==> src/rtl/prog_timer.sv <==
// prog_timer: programmable down-counting timer with prescaler.
// Load a start value with preset. It then counts down once every prescale+1
// clocks and raises a one-cycle time_out pulse when it expires. In one-shot
// mode it returns to IDLE after expiry. In periodic mode it reloads and keeps
// running. It also supports pause, abort (stop), a live count readout and a
// sticky expired flag.

module prog_timer #(
    parameter int WIDTH = 8,
    parameter int PS_W  = 4
) (
    input  logic             clk,
    input  logic             rst,
    input  logic             preset,
    input  logic [WIDTH-1:0] preset_val,
    input  logic [PS_W-1:0]  prescale,
    input  logic             mode,
    input  logic             pause,
    input  logic             stop,
    input  logic             clr,
    output logic             time_out,
    output logic             expired,
    output logic             running,
    output logic [WIDTH-1:0] count
);

    typedef enum logic {
        IDLE = 1'b0,
        RUN  = 1'b1
    } state_t;

    state_t           state, state_next;
    logic [WIDTH-1:0] count_r, count_next;
    logic [WIDTH-1:0] reload_r, reload_next;
    logic [PS_W-1:0]  ps_cnt, ps_cnt_next;
    logic [PS_W-1:0]  ps_r, ps_r_next;
    logic             mode_r, mode_next;
    logic             time_out_r, time_out_next;
    logic             expired_r, expired_next;
    logic             tick;
    logic             expire;

    // Register the state, the datapath and the registered outputs.
    // NOTE: sequential state uses non-blocking (<=) so every register samples
    // the values from before the edge, whatever order the statements are in.
    always_ff @(posedge clk) begin
        if (rst) begin
            state      <= IDLE;
            count_r    <= '0;
            reload_r   <= '0;
            ps_cnt     <= '0;
            ps_r       <= '0;
            mode_r     <= 1'b0;
            time_out_r <= 1'b0;
            expired_r  <= 1'b0;
        end else begin
            state      <= state_next;
            count_r    <= count_next;
            reload_r   <= reload_next;
            ps_cnt     <= ps_cnt_next;
            ps_r       <= ps_r_next;
            mode_r     <= mode_next;
            time_out_r <= time_out_next;
            expired_r  <= expired_next;
        end
    end

    // A tick is one prescaled time step. The counter is live only in RUN
    // while not paused.
    assign tick   = (state == RUN) && !pause && (ps_cnt == ps_r);
    // Expiry is a tick at zero that neither preset nor stop overrides.
    assign expire = !preset && !stop && tick && (count_r == '0);

    // Next-state and datapath update. Priority is preset, then stop, then tick.
    always_comb begin
        // NOTE: every signal gets a hold/default value first, so no path can
        // leave one unassigned and infer a latch.
        state_next    = state;
        count_next    = count_r;
        reload_next   = reload_r;
        ps_cnt_next   = ps_cnt;
        ps_r_next     = ps_r;
        mode_next     = mode_r;
        time_out_next = 1'b0;

        if (preset) begin
            count_next  = preset_val;
            reload_next = preset_val;
            ps_r_next   = prescale;
            mode_next   = mode;
            ps_cnt_next = '0;
            state_next  = RUN;
        end else if (stop) begin
            state_next  = IDLE;
            count_next  = '0;
            ps_cnt_next = '0;
        end else if (state == RUN && !pause) begin
            if (ps_cnt != ps_r) begin
                ps_cnt_next = ps_cnt + 1'b1;
            end else begin
                ps_cnt_next = '0;
                if (count_r != '0) begin
                    count_next = count_r - 1'b1;
                end else begin
                    time_out_next = 1'b1;
                    if (mode_r) begin
                        count_next = reload_r;
                    end else begin
                        state_next = IDLE;
                    end
                end
            end
        end
    end

    // Sticky flag: preset clears it, and expiry wins over clr at the same edge.
    always_comb begin
        expired_next = expired_r;
        if (preset) begin
            expired_next = 1'b0;
        end else if (expire) begin
            expired_next = 1'b1;
        end else if (clr) begin
            expired_next = 1'b0;
        end
    end

    // Output decode from registered state.
    always_comb begin
        running  = (state == RUN);
        count    = count_r;
        time_out = time_out_r;
        expired  = expired_r;
    end

endmodule
==> config.mk <==
export PLATFORM = asap7
export DESIGN_NAME = prog_timer
export DESIGN_NICKNAME = d
export VERILOG_FILES = /design/src/rtl/prog_timer.sv
export SDC_FILE = /design/constraint.sdc
export NUM_CORES = 1
export LEC_CHECK = 0
export BUFFER_PORTS_ARGS = -buffer_cell BUFx4_ASAP7_75t_R
export CORE_UTILIZATION = 56
export CORNER = WC
export DETAILED_ROUTE_END_ITERATION = 8
export GPL_TIMING_DRIVEN = 0
export PLACE_DENSITY = 0.9
export REMOVE_ABC_BUFFERS = 1
export SYNTH_ARGS = -nofsm -noshare
export SYNTH_HDL_FRONTEND = slang
export SYNTH_SLANG_ARGS = --single-unit
==> constraint.sdc <==
# times in ps, capacitances in fF
create_clock -name clk -period 530 [get_ports clk]
set_input_delay 53 -clock clk [delete_from_list [all_inputs] [get_ports clk]]
set_output_delay 53 -clock clk [all_outputs]
set_load 5 [all_outputs]
==> impl_metrics.ini, run 1 <==
[critical_path]
path_max_fanout = 16
crit_arrival_ps = 560
cp-start-kind = flop
critPathKind = reg2reg
slowest_delay_ps = 122
reg2reg_from = count[0]
worstSetupStartpoint = count[0]
cp_top_family = simple AND/OR/NAND/NOR gates
crit_slowest_cell = DFFHQNx1
cp_num_buf_inv = 0
end_kind = flop
cp.required_ps = 586
crit_chain = AND4x2 > AND4x1 > OR3x1 > AO221x1 > AND3x1

[yosys]
synthSimpleGateAreaFrac = 0.243
synthXorXnorAreaFrac = 0.0487
synth_comb_area_leader = simple AND/OR/NAND/NOR gates
synth_adder_area_share = 0
netlist_area_um2 = 23.1
synthCells = 179
postSynthAreaPerCell_um2 = 0.129
synth_cell_types = 30
ys_ff_latch = 28
yosysSeqAreaShare = 0.354
synth_compound_area_frac = 0.212
yosys_warnings = 1

[routing]
vias_per_cell = 6.34
drtAntennaViolNets = 0
routedWlPerCell_um = 1.59
drt_first_pass_iters = 3
vias = 1497
drcViolationCount = 0
drt_iter0_drc = 27
wl_um = 375

[final_layout]
num_antenna_cells = 0
syn_to_final_growth_pct = 11.3
final_nets = 210
final_util = 0.649
layout-drive-gt1-share = 0.405
nFillCells = 219

[cts]
cts_sinks = 28
cts_setup_buffers = 0
cts_max_level = 1
cts_root_buffer = BUFx2
tritoncts.num_buffers = 3
clock_path_buffers = 2
path_clk_slew_ps = 72
cts_tree = done
postCtsResizedCells = 0
insertion_delay_ps = 77

[power_and_ir_drop]
leakagePower_nw = 297
ir_worst_vdd_v = 0.00171
seqPwrFrac = 0.504
internal_power_mw = 0.0788
p_per_area_nw_per_um2 = 4430
clockPowerShare = 0.190
switchingPower_mw = 0.0346
switching_share = 0.305
combPwrFrac = 0.306

[timing]
fmax_mhz = 1980
fin_crit_sh = 0.951
finalCriticalPeriod_ps = 504
maxSlewViolCount = 0
setup_violations = 0
skew_ps = 8.27
rsz0062_at_grt = false
finalHoldViolations = 0
setup_tns_ps = 0
slew_headroom = 0.335
tightestPinTransition_ps = 213
whs_ps = 10.1

[grt]
grt_pass1_wl_um = 633
grt_start_max_net_pins = 26
grt_pass1_vias = 1554
gr-total-overflow = 0
grtUsageTotal = 0.0696

[floorplan]
num_io_pins = 30
die_area_um2 = 70.8
initial_utilization = 0.583
placementRows = 23
floorplan.die.width_um = 8.42
die_height_um = 8.42
core_um2 = 39.6

[placed_design]
routabilityCongestion = 0.476
dp_hpwl_um = 280
portBuffers = 29

[outcome]
status = finished, final reports clean

[hold_path]
hold_class = in2reg
hold_start = rst

[run]
drv_cap = 0
[layout make-up]
type | instances | area [µm²] | area share
inverters | 17 | 0.744 | 0.0290
multi-input cells | 108 | 11.6 | 0.453
repair buffers | 33 | 3.47 | 0.135
clock buffers | 4 | 0.335 | 0.0131
flip-flops and latches | 28 | 8.16 | 0.318
well taps | 46 | 1.34 | 0.0522
[per-stage QoR]
step	cell area [µm²]	cells	worst slack, ps	power [mW]
5_1_grt	25.7	236	11.1	0.117
3_3_place_gp	24.8	228	44.7	0.0927
3_5_place_dp	24.8	228	39.8	0.0933
4_1_cts	25.2	233	27.9	0.114
6_report	25.7	236	25.8	0.114
2_1_floorplan	20.5	153	79.9	0.0840
[per-layer routing]
metal	global-route usage	up-vias	wire length (µm)
M7	0	-	0
M3	0.148	72	190
M4	0.0252	20	32
M5	0.0239	0	17
M6	0	0	0
M1	-	618	-
M2	0.141	787	134
[flip-flops by register name (all words and copies together), names as in the netlist]
name	count
mode_r	1
expired	1
running	1
time_out	1
reload_r	8
count	8
ps_cnt	4
ps_r	4
[Yosys cell counts]
cell type,number,share of area
OR2x2,3,0.011
AND5x1,2,0.010
AOI221x1,1,0.0088
OR3x1,4,0.015
AND2x2,5,0.019
AO221x1,4,0.025
BUFx2,18,0.057
XNOR2x2,2,0.014
OR2x4,2,0.010
AND4x1,3,0.013
OAI21x1,1,0.0051
NOR2x1,3,0.011
BUFx3,1,0.0038
NOR3x1,1,0.0070
OA31x2,1,0.0095
AO21x1,5,0.019
AO32x1,2,0.010
AOI211x1,2,0.015
AOI21x1,2,0.010
AND3x1,9,0.034
DFFHQNx1,28,0.35
BUFx6f,6,0.038
OA21x2,4,0.018
INVx1,17,0.032
XOR2x2,5,0.035
NAND2x1,28,0.11
AO22x1,1,0.0057
AND4x2,1,0.0051
BUFx12f,1,0.011
OA211x2,17,0.086
[worst register-to-register path, delay by kind of cell (launching register included)]
family | cells | stage delay [ps]
compound gates | 1 | 70
simple gates | 4 | 292
flops | 1 | 122
[power by group through the flow]
| stage | clock network (mW) | logic [mW] | registers (mW) |
|---|---|---|---|
| floorplan | 0 | 0.0253 | 0.0587 |
| detailed placement | 0 | 0.0341 | 0.0592 |
| global placement | 0 | 0.0335 | 0.0592 |
| global route | 0.0233 | 0.0363 | 0.0577 |
| CTS | 0.0220 | 0.0343 | 0.0573 |
| finish | 0.0216 | 0.0348 | 0.0574 |
[logic make-up (layout without fill, tap and decap cells)]
| logic type | after synthesis | count (layout) |
|---|---|---|
| xor+xnor | 7 | 7 |
| flops | 28 | 28 |
| buf+inv | 43 | 54 |
| simple gates | 61 | 61 |
| compound gates | 40 | 40 |
[worst paths after layout]
kind	endpoint	cells after the start	slack, ps
setup / recovery	count[4]	5	26
hold / removal	count[1]	3	10
setup reg to reg	count[4]	5	26
hold reg to reg	reload_r[1]	2	102
[layout by cell type (no fill, tap or decap)]
| cell | instances |
|---|---|
| BUFx6f | 3 |
| AO32x1 | 2 |
| NOR3x1 | 1 |
| AND5x1 | 2 |
| OAI21x1 | 1 |
| AO221x1 | 4 |
| AND4x1 | 3 |
| OR2x4 | 2 |
| NAND2x1 | 28 |
| BUFx2 | 4 |
| AOI211x1 | 2 |
| BUFx4f | 1 |
| BUFx4 | 29 |
| AND4x2 | 1 |
| OA31x2 | 1 |
| AND3x1 | 9 |
| OA21x2 | 4 |
| DFFHQNx1 | 28 |
| OR3x1 | 4 |
| AND2x2 | 5 |
| OA211x2 | 17 |
| NOR2x1 | 3 |
| XNOR2x2 | 2 |
| AOI221x1 | 1 |
| INVx1 | 17 |
| AO21x1 | 5 |
| XOR2x2 | 5 |
| OR2x2 | 3 |
| AO22x1 | 1 |
| AOI21x1 | 2 |
[repair_timing]
action / in CTS / in global routing
hold endpoints to repair: 3 / 0
hold buffers: 1 / 0
setup endpoints to repair: 0 / 0
Power figures use the tool's default switching activity.
==> run 2: changes to the inputs <==
--- a/config.mk
+++ b/config.mk
@@ -6,6 +6,7 @@
 export NUM_CORES = 1
 export LEC_CHECK = 0
 export BUFFER_PORTS_ARGS = -buffer_cell BUFx4_ASAP7_75t_R
+export CORE_ASPECT_RATIO = 2
 export CORE_UTILIZATION = 56
 export CORNER = WC
 export DETAILED_ROUTE_END_ITERATION = 8
==> run 2 against run 1 <==
- global-route usage is essentially flat
- worst setup slack lost 1.6 ps
- via count grew 5.0%
- largest cell class unchanged
- largest power group unchanged
==> impl_metrics.ini, run 2 (same netlist as run 1, synthesis figures left out) <==
[power_and_ir_drop]
leakagePower_nw = 294
internal_power_mw = 0.0786
switchingPower_mw = 0.0353
combPwrFrac = 0.306
switching_share = 0.309
seqPwrFrac = 0.503
p_per_area_nw_per_um2 = 4370
clockPowerShare = 0.191
ir_worst_vdd_v = 0.00182

[final_layout]
final_util = 0.654
num_antenna_cells = 0
design_area_um2 = 26.1
nFillCells = 215
final_nets = 209
layout-drive-gt1-share = 0.402
final_cell_mix = 29 x BUFx4, 28 x NAND2x1, 28 x DFFHQNx1, 17 x INVx1, 17 x OA211x2
syn_to_final_growth_pct = 13.2
final_common_cell = BUFx4

[timing]
whs_ps = 9.31
fmax_mhz = 1980
slew_headroom = 0.311
maxSlewViolCount = 0
finalHoldViolations = 0
setup_violations = 0
rsz0062_at_grt = false
fin_crit_sh = 0.954
finalCriticalPeriod_ps = 506
skew_ps = 8.01
setup_tns_ps = 0
tightestPinTransition_ps = 220
setup_ws_ps = 24.3

[placed_design]
routabilityCongestion = 0.500
placedInstanceArea_um2 = 25.4
dp_hpwl_um = 309
pre_cts_ws_ps = 38.9
portBuffers = 29

[critical_path]
cp.required_ps = 588
crit_arrival_ps = 564
path_max_fanout = 16
critPathKind = reg2reg
rrSetupSlack_ps = 24
cp-start-kind = flop
end_kind = flop

[routing]
drt_iter0_drc = 62
wl_m4_um = 22
wl_um = 403
drtAntennaViolNets = 0
wl_m2_um = 121
drt_first_pass_iters = 3
drcViolationCount = 0
routedWlPerCell_um = 1.58
vias_per_cell = 6.16
wl_m3_um = 240
vias = 1572

[run]
drv_cap = 0

[floorplan]
floorplan.die.width_um = 6.54
initial_utilization = 0.578
num_io_pins = 30
die_height_um = 11.1
core_um2 = 39.9
die_area_um2 = 72.4
placementRows = 33

[cts]
tritoncts.num_buffers = 3
clock_path_buffers = 2
insertion_delay_ps = 78
cts_tree = done
cts_setup_buffers = 0
cts_sinks = 28
path_clk_slew_ps = 72
cts_max_level = 1
cts_root_buffer = BUFx2

[grt]
grt_pass1_vias = 1641
gr-total-overflow = 0
grtUsageTotal = 0.0701
grt_start_max_net_pins = 26
grt_pass1_wl_um = 657

[outcome]
status = finished, final reports clean

[hold_path]
hold_class = in2reg
run 2: worst max-delay path, cell delays in order (launching register included):
cell	delay, ps
DFFHQNx1	123
AND4x2	88
AND4x1	52
OR3x1	114
AO221x1	69
AND3x1	37
run 2: power by group through the flow:
stage	Clock, mW	Combinational (mW)	Sequential (mW)
after global routing	0.0229	0.0363	0.0577
after detailed placement	0	0.0343	0.0593
after floorplan	0	0.0253	0.0587
after CTS	0.0218	0.0345	0.0574
final	0.0218	0.0350	0.0574
after global placement	0	0.0336	0.0592
run 2: what timing repair did:
action,in CTS,in global routing
hold buffers,1,0
endpoints found under the hold margin,3,0
gates resized for setup,0,0
run 2: cell type report:
type	instances	area [µm²]	area share
sequential	28	8.16	0.313
timing repair buffer	32	3.32	0.127
clock buffer	4	0.335	0.0128
multi-input combinational	108	11.6	0.445
inverter	17	0.744	0.0285
tap	66	1.92	0.0737
run 2: metrics by stage:
| step | power (mW) | std cells |
|---|---|---|
| global route | 0.117 | 255 |
| CTS | 0.114 | 253 |
| floorplan | 0.0840 | 153 |
| finish | 0.114 | 255 |
| global placement | 0.0928 | 248 |
| detailed placement | 0.0936 | 248 |
run 2: path summary, 6_finish.rpt:
| kind | from | cells past startpoint | end |
|---|---|---|---|
| worst min register to register | reload_r[1] | 2 | reload_r[1] |
| worst max register to register | count[0] | 5 | count[4] |
| worst min-delay path | rst | 3 | count[1] |
| worst max-delay path | count[0] | 5 | count[4] |
run 2: routing by layer:
layer | global-route usage | vias to the layer above | share of wire
M5 | 0.0303 | 0 | 0.047
M7 | 0 | - | 0
M4 | 0.0176 | 25 | 0.055
M2 | 0.113 | 862 | 0.30
M6 | 0 | 0 | 0
M1 | - | 616 | -
M3 | 0.171 | 69 | 0.60
==> run 3: changes to the inputs <==
--- a/config.mk
+++ b/config.mk
@@ -9,6 +9,7 @@
 export CORE_ASPECT_RATIO = 2
 export CORE_UTILIZATION = 56
 export CORNER = WC
+export CTS_CLUSTER_DIAMETER = 50
 export DETAILED_ROUTE_END_ITERATION = 8
 export GPL_TIMING_DRIVEN = 0
 export PLACE_DENSITY = 0.9
==> constraint.sdc (replaced) <==
# times in ps, capacitances in fF
create_clock -name clk -period 530 [get_ports clk]
set_input_delay 0 -clock clk [delete_from_list [all_inputs] [get_ports clk]]
set_output_delay 0 -clock clk [all_outputs]
set_load 5 [all_outputs]
==> run 3 against run 2 <==
- power grew 3.8%
- via count grew 10%
- first-iteration DRC count shrank 1.6%
- non-clock buffer count grew 38
- critical path type unchanged
- flip-flop and latch count is the same
- worst setup slack gained 37 ps
- die area is the same
==> impl_metrics.ini, run 3 (same netlist as run 1, synthesis figures left out) <==
[final_layout]
final_cell_mix = 42 x BUFx2, 29 x BUFx4, 28 x NAND2x1, 28 x DFFHQNx1
num_antenna_cells = 0
nFillCells = 200
design_area_um2 = 28.9
finalNonFillerCells = 293
syn_to_final_growth_pct = 25.3
layout-drive-gt1-share = 0.507
final_nets = 247
final_common_cell = BUFx2

[timing]
fin_crit_sh = 0.885
finalHoldViolations = 0
tightestPinTransition_ps = 191
fmax_mhz = 2130
finalCriticalPeriod_ps = 469
slew_headroom = 0.404
setup_tns_ps = 0
rsz0062_at_grt = false
skew_ps = 8.12
maxSlewViolCount = 0
setup_violations = 0

[placed_design]
portBuffers = 29
placedInstanceArea_um2 = 25.4
dp_hpwl_um = 309
routabilityCongestion = 0.500
placed_cells = 248

[routing]
wl_um = 454
drt_first_pass_iters = 3
drcViolationCount = 0
routedWlPerCell_um = 1.55
vias = 1730
drtAntennaViolNets = 0
drt_iter0_drc = 61
vias_per_cell = 5.90

[cts]
cts_tree = done
insertion_delay_ps = 78
cts_root_buffer = BUFx2
cts_sinks = 28
path_clk_slew_ps = 74
clock_path_buffers = 2
tritoncts.num_buffers = 3
cts_max_level = 1
cts_setup_buffers = 0

[grt]
grtUsageTotal = 0.0790
grt_pass1_vias = 1822
grt_start_max_net_pins = 26
grt_pass1_wl_um = 741
gr-total-overflow = 0

[critical_path]
crit_arrival_ps = 536
critPathKind = reg2reg
cp-start-kind = flop
cp.required_ps = 597
path_max_fanout = 16
end_kind = flop

[floorplan]
core_um2 = 39.9
initial_utilization = 0.578
placementRows = 33
die_height_um = 11.1
num_io_pins = 30
die_area_um2 = 72.4
floorplan.die.width_um = 6.54

[hold_path]
hold_class = in2reg

[power_and_ir_drop]
leakagePower_nw = 333
ir_worst_vdd_v = 0.00183
finalPower_mw = 0.119
p_per_area_nw_per_um2 = 4100

[run]
drv_cap = 0

[outcome]
status = finished, final reports clean
-- run 3: changes by cell type in the layout (fill, tap and decap cells not counted) --
cell   delta
BUFx2    +38
OR3x1     -1
OR3x2     +1
-- run 3: cell type report --
class                      count  area [µm²]  share of cell area
clock buffer                   4       0.335              0.0116
inverter                      17       0.744              0.0257
multi-input combinational    108        11.6               0.403
sequential                    28        8.16               0.283
tap                           66        1.92              0.0666
timing repair buffer          70        6.09               0.211
-- run 3: layer usage --
metal / up-vias / routed length, µm / track usage
M1: 692 / - / -
M2: 916 / 129 / 0.127
M3: 95 / 269 / 0.195
M4: 27 / 29 / 0.0188
M5: 0 / 26 / 0.0331
M6: 0 / 0 / 0
M7: - / 0 / 0
-- run 3: metrics by stage --
stage,worst slack [ps],hold WS [ps],utilization
after floorplan,79.9,-8.68,-
after global placement,46.7,30.4,0.636
after CTS,8.34,1.09,0.712
after global routing,52.1,4.30,0.724
after detailed placement,40.1,31.2,0.636
final,61.0,4.61,0.724
-- run 3: report_power, final --
| group | internal [mW] | switching [mW] |
|---|---|---|
| Combinational | 0.0212 | 0.0177 |
| Clock | 0.00727 | 0.0147 |
| Sequential | 0.0531 | 0.00420 |
-- run 3: final timing paths --
kind | startpoint | end | slack (ps) | cells past startpoint
worst max-delay path | count[0] | count[6] | 61 | 7
worst min register to register | ps_cnt[0] | ps_cnt[0] | 106 | 2
worst min-delay path | pause | ps_cnt[0] | 5 | 5
worst max register to register | count[0] | count[6] | 61 | 7
-- run 3: worst max-delay path, stage by stage, from the launching register on --
cell,delay [ps]
DFFHQNx1,123
AND4x2,88
AND4x1,54
OR3x2,73
AOI21x1,28
BUFx2,36
AOI221x1,20
BUFx2,33
-- run 3: timing repair --
item	4_1_cts	5_1_grt
endpoints found under the setup margin	0	1
resized for setup	0	1
hold buffers	37	2
endpoints found under the hold margin	20	2
